==> config.mk <==
export PLATFORM = asap7
export DESIGN_NAME = opcode_assembler
export DESIGN_NICKNAME = d
export VERILOG_FILES = /design/src/rtl/opcode_assembler.sv
export SDC_FILE = /design/constraint.sdc
export NUM_CORES = 1
export LEC_CHECK = 0
export BUFFER_PORTS_ARGS = -buffer_cell BUFx2_ASAP7_75t_R
export CAP_MARGIN = 20
export CORE_AREA = 1 1 15.1 8.3
export CORNER = WC
export CTS_CLUSTER_DIAMETER = 20
export CTS_CLUSTER_SIZE = 30
export DETAILED_ROUTE_END_ITERATION = 8
export DIE_AREA = 0 0 16.1 9.3
export GPL_TIMING_DRIVEN = 0
export PLACE_DENSITY = 0.81
export SETUP_SLACK_MARGIN = 5.0
export SLEW_MARGIN = 20
export SYNTH_ARGS = -nofsm -noshare
export SYNTH_HDL_FRONTEND = slang
export SYNTH_SLANG_ARGS = --single-unit
==> constraint.sdc <==
# times in ps, capacitances in fF
create_clock -name clk -period 660 [get_ports clk]
set_input_delay 132 -clock clk [delete_from_list [all_inputs] [get_ports clk]]
set_output_delay 132 -clock clk [all_outputs]
set_load 1 [all_outputs]
==> src/rtl/opcode_assembler.sv <==
// opcode_assembler: deserialises fixed-width chunks into wide opcodes and queues them for a valid/ready consumer
module opcode_assembler #(
    parameter int IN_WIDTH   = 8,
    parameter int CHUNKS     = 2,
    parameter int FIFO_DEPTH = 4,
    localparam int OP_WIDTH  = IN_WIDTH * CHUNKS,
    localparam int CW        = (CHUNKS > 1) ? $clog2(CHUNKS) : 1,
    localparam int LW        = $clog2(FIFO_DEPTH + 1)
) (
    input  logic                clk,
    input  logic                rst_n,
    input  logic                in_valid,
    input  logic [IN_WIDTH-1:0] in_data,
    input  logic                resync,
    output logic                out_valid,
    output logic [OP_WIDTH-1:0] out_opcode,
    input  logic                out_ready,
    output logic [LW-1:0]       level,
    output logic                overflow,
    input  logic                clear_overflow,
    output logic [CW-1:0]       chunk_idx
);
    localparam int AW = $clog2(FIFO_DEPTH);

    logic [OP_WIDTH-1:0] sr;
    logic [OP_WIDTH-1:0] word;
    logic [CW-1:0]       idx_base;
    logic                last;
    logic                push;
    logic                pop;
    logic                full;
    logic                wr;
    logic [OP_WIDTH-1:0] mem [FIFO_DEPTH];
    logic [AW-1:0]       wp;
    logic [AW-1:0]       rp;

    assign out_valid  = level != '0;
    assign out_opcode = mem[rp];

    // resync restarts the count so a chunk arriving with it is treated as chunk 0
    always_comb begin
        idx_base = resync ? '0 : chunk_idx;
        last     = idx_base == CW'(CHUNKS - 1);
        word     = ((resync ? '0 : sr) << IN_WIDTH) | OP_WIDTH'(in_data);
        push     = in_valid && last;
        pop      = out_valid && out_ready;
        full     = level == LW'(FIFO_DEPTH);
        wr       = push && (!full || pop);
    end

    // chunk counter and shift register; first chunk migrates to the MSBs
    always_ff @(posedge clk) begin
        if (!rst_n) begin
            chunk_idx <= '0;
            sr        <= '0;
        end else if (in_valid) begin
            chunk_idx <= last ? '0 : idx_base + 1'b1;
            sr        <= word;
        end else if (resync) begin
            chunk_idx <= '0;
            sr        <= '0;
        end
    end

    // pointers, occupancy and sticky overflow; a dropped push takes priority over clear
    always_ff @(posedge clk) begin
        if (!rst_n) begin
            wp       <= '0;
            rp       <= '0;
            level    <= '0;
            overflow <= 1'b0;
        end else begin
            if (wr) wp <= wp + 1'b1;
            if (pop) rp <= rp + 1'b1;
            level    <= level + LW'(wr) - LW'(pop);
            overflow <= (push && !wr) ? 1'b1 : clear_overflow ? 1'b0 : overflow;
        end
    end

    // storage is not reset; the pointers define which entries are meaningful
    always_ff @(posedge clk) begin
        if (rst_n && wr) mem[wp] <= word;
    end
endmodule

Word-level counts from Yosys, hierarchy flattened

Memory sizes are Yosys's and may differ from the RTL's. A register that Yosys moved wholly into a read port is not among the register bits.
Index checks and enable logic that the tools add are counted.

Register bits: 17
Output and inout port bits: 22
Word-level logic and storage cells: 35
Memories kept: 1
Bits of input ports: 14
Memory bits (writable): 64

Add/sub/neg operators: 5
Eq/ne operators: 1
Reductions and logical operators: 10
Multiplexer cells: 11
Bitwise logic cells: 1

Memory list:

| name | words | bits a word | read ports | clocked after memory_dff | wr ports | line | source |
|---|---|---|---|---|---|---|---|
| mem  | 4     | 16          | 1          | 1                        | 1        | 33   | `logic [OP_WIDTH-1:0] mem [FIFO_DEPTH];` |

Operators by type and width:

| operator                                                       | count |
|---|---|
| 8-bit two-way mux                                              | 2 |
| 16-bit by 8-bit OR with 16-bit output                          | 1 |
| 1-bit two-way mux                                              | 7 |
| 1-bit logical AND                                              | 5 |
| 2-bit by 1-bit adder with 2-bit output (second input constant) | 2 |
| 2-bit two-way mux                                              | 2 |
| 3-bit by 1-bit adder with 3-bit output                         | 1 |
| 3-bit equality test (second input constant)                    | 1 |
| 3-bit nonzero test                                             | 1 |
| 3-bit by 1-bit subtractor with 3-bit output                    | 1 |
| 1-bit logical NOT                                              | 2 |
| 2-bit nonzero test                                             | 1 |
| 1-bit adder (second input constant)                            | 1 |
| 1-bit logical OR                                               | 1 |

Logic depth before layout (Yosys ltp)

Gate-level depths: netlist (run 1).

Depth after elaboration: 7
Depth in mapped cells: 10

Worst setup path after synthesis (run 1)

No wires, ideal clock.

Path type: input -> register
Start point: input resync
End point: register level[2]
Path buffers: 2
Path slack: 136.2 ps
Data arrival time: 495.6 ps
Cell stages on the path: 10
Required time: 631.8 ps
Library setup time: 28.2 ps
Cell sequence: BUFx6f -> OR2x2 -> AOI211x1 -> BUFx6f -> AO21x1 -> NAND2x1 -> FAx1 -> XNOR2x2 -> XNOR2x2 -> AND2x2

Word-level cells in the longest chain between the ends: 5

RTL lines:

| what                                        | line | source |
|---|---|---|
| start, declared                             | 14   | `input logic resync,` |
| 1-bit two-way mux                           | --   |  |
| 1-bit logical AND                           | 45   | `push = in_valid && last;` |
| 1-bit logical AND                           | 48   | `wr = push && (!full \|\| pop);` |
| 3-bit by 1-bit adder with 3-bit output      | 75   | `level <= level + LW'(wr) - LW'(pop);` |
| 3-bit by 1-bit subtractor with 3-bit output | 75   |  |
| end signal, assigned                        | 75   |  |
| end, declared                               | 18   | `output logic [LW-1:0] level,` |

No other way between the ends.
A chain may end at the register's enable or synchronous reset.

==> results of run 1 <==
-- sequential cells by signal, summed over array words and instances (netlist names), named ones only --
register,flops
overflow,1
level,3
mem,64
sr,8
rp,2
wp,2
chunk_idx,1
-- power by group through the flow --
stage | Combinational, mW | Clock, mW | Sequential [mW]
after floorplan | 0.0930 | 0 | 0.161
after detailed placement | 0.124 | 0 | 0.162
final | 0.124 | 0.0784 | 0.157
after global placement | 0.123 | 0 | 0.162
after global routing | 0.130 | 0.0822 | 0.158
after CTS | 0.125 | 0.0784 | 0.157
-- worst paths after layout --
kind                                            from                    to  cells past startpoint
worst max-delay path                       flip-flop        out_opcode[14]                      5
worst min-delay path            mem[3][14]$_DFFE_PP_  mem[3][14]$_DFFE_PP_                      1
worst max register to register   level[1]$_SDFF_PN0_   level[2]$_SDFF_PN0_                      9
worst min register to register  mem[3][14]$_DFFE_PP_  mem[3][14]$_DFFE_PP_                      1
-- per-stage QoR --
step / std cells / setup slack, ps
floorplan: 456 / 136
global placement: 541 / 124
detailed placement: 541 / 121
CTS: 557 / 61.4
global route: 557 / 38.2
finish: 557 / 56.1
-- cell families after synthesis --
family                   count (synthesis)
flip-flops                              83
adder cells (fa/ha/maj)                  1
AO/OA/AOI/OAI                          129
XOR/XNOR                                 6
buffers and inverters                   89
AND/OR/NAND/NOR                        148
-- cell type report --
| class | instances | area share (%) |
|---|---|---|
| Multi-Input combinational cell | 284 | 43.9 |
| Sequential cell | 83 | 37.9 |
| Buffer | 30 | 5.02 |
| Inverter | 59 | 4.06 |
| Timing Repair Buffer | 33 | 3.77 |
| Clock buffer | 14 | 2.76 |
| Tap cell | 52 | 2.37 |
| Clock inverter | 2 | 0.228 |
-- worst register-to-register path, stage delays in order, from the launching register on --
cell	delay (ps)
DFFHQNx1	105
NAND3x1	56
OA211x2	51
BUFx3	32
AO21x1	33
NAND2x1	20
FAx1	36
XNOR2x2	63
XNOR2x2	42
AND2x2	27
-- Yosys cell counts --
cell type	instances	area share (%)
NAND2x2	3	0.75
INVx2	1	0.10
AOI211x1	2	0.60
AO211x2	1	0.40
FAx1	1	0.35
OA211x2	17	3.4
BUFx4f	2	0.40
NOR2x2	1	0.25
OR2x2	9	1.4
NAND2x1	19	2.9
BUFx6f	7	1.8
NOR2x1	27	4.1
OAI21x1	8	1.6
NAND3x1	1	0.28
AND4x1	1	0.18
AO21x1	44	6.6
AND3x1	48	7.2
OR3x1	18	2.7
BUFx2	16	2.0
OA21x2	10	1.8
BUFx3	3	0.45
AND3x2	4	0.70
AOI21x1	24	4.8
XNOR2x2	6	1.7
DFFHQNx1	83	42
AND2x2	17	2.6
BUFx12f	2	0.90
AO21x2	23	4.0
INVx1	58	4.4
-- metal layers --
layer  global-route usage (%)  up-vias
M1                          -     1590
M3                       17.1      241
M6                          0        0
M4                       3.34       32
M2                       22.9     2099
M7                          0        -
M5                       2.36        0
==> flow_metrics.tcl, run 1 <==
set metrics [dict create \
    status "complete, no violations" \
    synth_cell_types 29 \
    drt-total-wl_um 1110 \
    pwr-share-seq_pct 43.8 \
    route.m4.wl_um 121 \
    pwr-share-clk_pct 21.8 \
    cp_slowest_cell "DFFHQNx1" \
    synthAdderAreaFrac_pct 0.352 \
    cts-resized-gates 0 \
    clkTransAtPathRegs_ps 38 \
    synth_comb_area_leader "compound AO/OA/AOI/OAI gates" \
    route.top_layer_used "M5" \
    final_common_cell "DFFHQNx1" \
    seqCellArea_um2 24.2 \
    final_core_util_pct 64.8 \
    firstDrtPassIters 3 \
    path_delay_family "buffers and inverters" \
    tightest_slew_ps 109 \
    fin_area_um2 63.8 \
    max_cap_viol_count 0 \
    critical_path.cell_chain "INVx1 -> BUFx2 -> OA211x2 -> AO21x1 -> BUFx2" \
    critPathBufInv 3 \
    critPathMaxFanout 10 \
    overflow 0 \
    holdWs_ps 76.4 \
    insertion_delay_ps 92 \
    layout_min_cycle_time_ps 604 \
    total_power_uw 359 \
    ant_nets 0 \
    worstSetupPathType "reg2out" \
    synth-seq-cells 83 \
    core_area_um2 98.6 \
    vdd_ir_drop_max_mv 1.53 \
    ys_seq_area_share_pct 41.7 \
    maxSlewViolCount 0 \
    most-common-layout-cells "DFFHQNx1 (83), INVx1 (58), BUFx2 (49)" \
    drive_gt1_share_pct 33.9 \
    leakage_nw 846 \
    initial_utilization_pct 58.9 \
    cts_setup_buffers 0 \
    syn_inst 456 \
    dp_hpwl_um 813 \
    postSynthNetCount 471 \
    hp-class "reg2reg" \
    syn-cell-area_um2 58.0 \
    period_share_pct 91.5 \
    syn_avg_cell_area_um2 0.127 \
    rows 26 \
    relSlewSlack_pct 66.0 \
    cts_tree "built" \
    p_switching_uw 105 \
    dr_wl_m3_um 497 \
    synth-xor-area-share_pct 1.66 \
    synth_compound_area_share_pct 23.3 \
    skew_ps 5.12 \
    multiInputGateArea_um2 28.0 \
    power_density_nw_per_um2 5630 \
    die_w_um 16.1 \
    grtUsageTotal_pct 9.39 \
    portBuffers 33 \
    design.die.area_um2 150 \
    grt_pass1_vias 3648 \
    ys_warn_count 1 \
    drc_errors 0 \
    wl_m2_um 458 \
    vias 3962 \
    swShare_pct 29.1 \
    r2r_slack_ps 179 \
    worst_ep_arrival_time_ps 472 \
    nNetsFinal 515 \
    hold_buffers 0 \
    grt_max_degree 14 \
    clock_path_buffers 2 \
    synthSimpleGateAreaFrac_pct 23.0 \
    rsz0062_at_grt "no" \
    root_buffer "BUFx4" \
    clkSinkCount 83 \
    setup_viol 0 \
    critPathMaxStageDelay_ps 124 \
    tns_ps 0 \
    timing.fmax_ghz 1.66 \
    ios 36 \
    fillers 537 \
    intPower_uw 254 \
    placed_area_um2 61.9 \
    post_drt_wl_per_cell_um 1.99 \
    via_per_inst 7.11 \
    gp_congestion 0.545 \
    required_ps 528 \
    hold_violations 0 \
    diodes 0 \
    critPathLaunchType "flip-flop" \
    cp_common_cell "BUFx2" \
    cts_max_level 3 \
    worstSetupEndpointType "output port" \
    grt_pass1_wl_um 1770 \
    combPwrFrac_pct 34.4 \
    syn_to_final_growth_pct 10.1 \
    first_iter_violations 93 \
    die_y_um 9.30 \
    numCtsBuffers 9 \
]
(Power assumes the default switching activity.)
==> inputs of run 2 (changes only) <==
Settings changed: CORE_AREA 1 1 15.1 8.3 to 1 1 11.5 11.7, DIE_AREA 0 0 16.1 9.3 to 0 0 12.5 12.7, PLACE_DENSITY 0.81 to 0.75.
Clock period 660 ps to 680 ps, I/O delays scaled along.
==> run 2 against run 1 <==
Effect of this change: die area up 6.0%; clock skew up 4.5 ps; sequential power down 3%; setup slack worse by 2.9 ps; non-clock buffer count unchanged; combinational power down 3%; critical endpoint is now out_opcode[8]; largest power group unchanged.
==> flow_metrics.tcl, run 2 (same netlist as run 1, synthesis figures left out) <==
set metrics [dict create \
    final_common_cell "DFFHQNx1" \
    root_buffer "BUFx2" \
    ant_nets 0 \
    drive_gt1_share_pct 33.9 \
    worst_ep_arrival_time_ps 491 \
    clkTransAtPathRegs_ps 62 \
    diodes 0 \
    most-common-layout-cells "DFFHQNx1 (83), INVx1 (58), BUFx2 (58)" \
    status "complete, no violations" \
    hold_violations 0 \
    cts_max_level 3 \
    combPwrFrac_pct 34.3 \
    post_drt_wl_per_cell_um 1.90 \
    dp_hpwl_um 825 \
    firstDrtPassIters 3 \
    skew_ps 9.65 \
    first_iter_violations 95 \
    power_density_nw_per_um2 5410 \
    timing.fmax_ghz 1.60 \
    critPathMaxStageDelay_ps 131 \
    placedCellCount 567 \
    maxSlewViolCount 0 \
    cts-resized-gates 0 \
    p_switching_uw 102 \
    top_usage_layer "M2" \
    required_ps 544 \
    path_delay_family "buffers and inverters" \
    largest-register "mem" \
    layout_min_cycle_time_ps 627 \
    portBuffers 33 \
    largest_register_ffs 64 \
    design.die.area_um2 159 \
    via_per_inst 6.73 \
    hold_buffers 0 \
    pwr-share-clk_pct 22.1 \
    intPower_uw 246 \
    vdd_ir_drop_max_mv 1.76 \
    drt-total-wl_um 1110 \
    critPathMaxFanout 10 \
    tns_ps 0 \
    relSlewSlack_pct 65.1 \
    cp_common_cell "BUFx2" \
    grt_use_m3_pct 16.5 \
    core_area_um2 110 \
    nNetsFinal 515 \
    syn_to_final_growth_pct 11.4 \
    overflow 0 \
    grt_pass1_vias 3629 \
    grt_pass1_wl_um 1770 \
    reg_top3 "mem: 64 flops, sr: 8 flops, level: 3 flops" \
    final_cells 583 \
    grtUsagem4_pct 2.95 \
    cts_tree "built" \
    insertion_delay_ps 104 \
    critical_path.cell_chain "INVx1 -> BUFx2 -> OA211x2 -> AO21x1 -> BUFx2" \
    period_share_pct 92.2 \
    die_y_um 12.7 \
    gp_congestion 0.563 \
    rows 39 \
    worstSetupPathType "reg2out" \
    hp-class "in2reg" \
    rsz0062_at_grt "no" \
    critPathBufInv 3 \
    numCtsBuffers 9 \
    pwr-share-seq_pct 43.6 \
    swShare_pct 29.3 \
    ios 36 \
    cp_slowest_cell "DFFHQNx1" \
    clock_path_buffers 2 \
    max_cap_viol_count 0 \
    drc_errors 0 \
    cts_setup_buffers 0 \
    setup_viol 0 \
    worstSetupEndpointType "output port" \
    vias 3921 \
    initial_utilization_pct 52.9 \
    clkSinkCount 83 \
    m2_usage_pct 21.7 \
    critPathLaunchType "flip-flop" \
    grt_max_degree 14 \
    die_w_um 12.5 \
    leakage_nw 847 \
    grtUsageTotal_pct 8.88 \
    tightest_slew_ps 112 \
]
run 2: path summary, 6_finish.rpt:
check | start | end | slack [ps] | depth (start not counted)
hold reg to reg | mem[3][9]$_DFFE_PP_ | mem[3][9]$_DFFE_PP_ | 75 | 1
setup / recovery | flip-flop | out_opcode[8] | 53 | 5
hold / removal | clear_overflow | overflow$_SDFFE_PN0P_ | 65 | 3
setup reg to reg | level[0]$_SDFF_PN0_ | level[2]$_SDFF_PN0_ | 189 | 9
run 2: routing by layer:
metal | wire (um) | up-vias
M1 | - | 1590
M2 | 457 | 2107
M3 | 521 | 198
M4 | 104 | 26
M5 | 25 | 0
M6 | 0 | 0
M7 | 0 | -
run 2: power groups by stage:
stage                     sequential [mW]  clock (mW)  combinational (mW)
after floorplan                     0.156           0              0.0903
after global placement              0.157           0               0.119
after detailed placement            0.158           0               0.120
after CTS                           0.152      0.0773               0.121
after global routing                0.154      0.0811               0.126
final                               0.152      0.0771               0.120
run 2: layout make-up:
type	count	area (um^2)
fill	570	45.1
multi-input combinational	284	28.0
sequential	83	24.2
buffer	30	3.21
inverter	59	2.60
timing repair buffer	33	2.41
tap	78	2.27
clock buffer	15	1.85
clock inverter	1	0.0729
run 2: worst reg2reg max path: cells and delay by family, from the launching register on:
family	cells	stage delay, ps
AOI/OAI and AO/OA	2	73
xor gates and xnor gates	2	106
adders and majority gates	1	36
buffers and inverters	1	47
DFF	1	110
and+or+nand+nor	3	100
run 2: metrics by stage:
step           worst slack (ps)  power, mW  instance area, um^2  utilization, %  hold WS (ps)
2_1_floorplan               152      0.246                 58.0               -          74.1
3_3_place_gp                139      0.276                 62.7            57.1          75.9
3_5_place_dp                138      0.278                 62.7            57.1          76.9
4_1_cts                    54.0      0.350                 64.6            58.9          61.9
5_1_grt                    26.8      0.361                 64.6            58.9          53.8
6_report                   53.2      0.349                 64.6            58.9          65.5
==> inputs of run 3 (changes only) <==
Settings changed: CELL_PAD_IN_SITES_DETAIL_PLACEMENT set to 0, CELL_PAD_IN_SITES_GLOBAL_PLACEMENT set to 1, CORE_AREA 1 1 11.5 11.7 to 1 1 12.1 12.3, DIE_AREA 0 0 12.5 12.7 to 0 0 13.1 13.3, GPL_TIMING_DRIVEN 0 to unset, PLACE_DENSITY 0.75 to 0.82.
==> run 3 against run 2 <==
Effect of this change: fmax is 6.5% higher; sequential power hardly changed; critical path depth down 1; routed wire length about the same; worst hold slack better by 11 ps; largest cell class unchanged.
==> flow_metrics.tcl, run 3 (same netlist as run 1, synthesis figures left out) <==
set metrics [dict create \
    design.die.area_um2 174 \
    diodes 0 \
    post_drt_wl_per_cell_um 1.97 \
    drive_gt1_share_pct 30.8 \
    drt-total-wl_um 1110 \
    maxSlewViolCount 0 \
    min_from "mem[3][12]$_DFFE_PP_" \
    cts_max_level 3 \
    fillers 625 \
    worstSetupEndpointType "output port" \
    status "complete, no violations" \
    cts_setup_buffers 0 \
    firstDrtPassIters 3 \
    whs_endpoint "mem[3][12]$_DFFE_PP_" \
    largest-register "mem" \
    grt_pass1_wl_um 1790 \
    seqCellArea_um2 24.2 \
    layout_min_cycle_time_ps 589 \
    final_common_cell "DFFHQNx1" \
    vias 3870 \
    placedCellCount 548 \
    grtUsageTotal_pct 8.17 \
    max_cap_viol_count 0 \
    worst_ep_arrival_time_ps 453 \
    critPathMaxStageDelay_ps 137 \
    top_usage_layer "M2" \
    dp_hpwl_um 742 \
    initial_utilization_pct 47.3 \
    first_iter_violations 108 \
    syn_to_final_growth_pct 6.56 \
    core_area_um2 123 \
    nNetsFinal 492 \
    hold_buffers 0 \
    worstSetupPathType "reg2out" \
    rsz0062_at_grt "no" \
    relSlewSlack_pct 48.9 \
    timing.fmax_ghz 1.70 \
    r2r_cells 8 \
    r2r_slack_ps 210 \
    root_buffer "BUFx4" \
    critPathMaxFanout 30 \
    most-common-layout-cells "DFFHQNx1 (82), INVx1 (58), AND3x1 (48)" \
    clock_path_buffers 2 \
    skew_ps 5.69 \
    grtUsagem4_pct 2.29 \
    critPathLaunchType "flip-flop" \
    ant_nets 0 \
    power_density_nw_per_um2 5430 \
    hold_violations 0 \
    numCtsBuffers 9 \
    largest_register_ffs 64 \
    r2r_start "level[1]$_SDFF_PN0_" \
    insertion_delay_ps 93 \
    die_y_um 13.3 \
    hold_depth 1 \
    via_per_inst 6.87 \
    reg_top3 "mem: 64 flops, sr: 8 flops, level: 3 flops" \
    drc_errors 0 \
    grt_use_m3_pct 15.2 \
    clkSinkCount 83 \
    ios 36 \
    leakage_nw 759 \
    clkTransAtPathRegs_ps 37 \
    rows 41 \
    critical_path.cell_chain "BUFx5 -> OA211x2 -> AO21x1 -> BUFx2" \
    tns_ps 0 \
    die_w_um 13.1 \
    period_share_pct 86.6 \
    cp_slowest_cell "DFFHQNx3" \
    cts_tree "built" \
    required_ps 544 \
    m2_usage_pct 20.4 \
    tightest_slew_ps 164 \
    overflow 0 \
    portBuffers 35 \
    grt_pass1_vias 3505 \
    grt_max_degree 55 \
    cts-resized-gates 0 \
    setup_viol 0 \
    vdd_ir_drop_max_mv 2.62 \
    gp_congestion 0.547 \
    hp-class "reg2reg" \
    multiInputGateArea_um2 28.0 \
    reg2reg_to "level[2]$_SDFF_PN0_" \
    final_cells 563 \
]
-- run 3: cell count changes in the layout (fill, tap and decap cells not counted), moves of 3 or more --
cell	before	now
BUFx2	58	39
BUFx4	0	9
BUFx6f	7	0
BUFx4f	5	2
-- run 3: per-layer routing --
metal / routed length (um) / part of all wire, %
M6: 0 / 0
M2: 477 / 43
M7: 0 / 0
M3: 528 / 48
M5: 24 / 2.2
M4: 78 / 7.0
-- run 3: cell type report --
| class | count | share of cell area [%] |
|---|---|---|
| clock buffer | 14 | 2.43 |
| clock inverter | 1 | 0.118 |
| inverter | 59 | 4.20 |
| multi-input combinational | 284 | 45.3 |
| sequential | 83 | 39.2 |
| tap | 82 | 3.87 |
| timing repair buffer | 40 | 4.88 |
-- run 3: worst max-delay path by stage --
stage,slack (ps),from,endpoint
3_5_place_dp,123,in_valid,level[2]$_SDFF_PN0_
6_report,91,flip-flop,out_opcode[13]
3_3_place_gp,131,in_valid,level[2]$_SDFF_PN0_
4_1_cts,90,flip-flop,out_opcode[13]
2_1_floorplan,152,resync,level[2]$_SDFF_PN0_
5_1_grt,73,flip-flop,out_opcode[13]
-- run 3: power by group --
| part | leakage [nW] | switching, mW | internal (mW) |
|---|---|---|---|
| Sequential | 244 | 0.0109 | 0.141 |
| Clock | 25.8 | 0.0366 | 0.0303 |
| Combinational | 490 | 0.0517 | 0.0639 |
-- run 3: metrics by stage --
step / instance area (um^2) / hold slack, ps / utilization (%) / power (mW) / setup WS [ps]
floorplan: 58.0 / 74.1 / - / 0.246 / 152
global placement: 60.2 / 76.0 / 49.2 / 0.274 / 131
detailed placement: 60.2 / 76.5 / 49.2 / 0.275 / 123
CTS: 61.8 / 76.6 / 50.4 / 0.338 / 90.0
global route: 61.8 / 74.8 / 50.4 / 0.348 / 73.1
finish: 61.8 / 76.4 / 50.4 / 0.336 / 91.3
-- run 3: worst max-delay path, delay by kind of cell, from the launching register on --
kind | cells | cell delay (ps)
AOI/OAI and AO/OA | 2 | 102
buffers and inverters | 2 | 111
DFF | 1 | 137
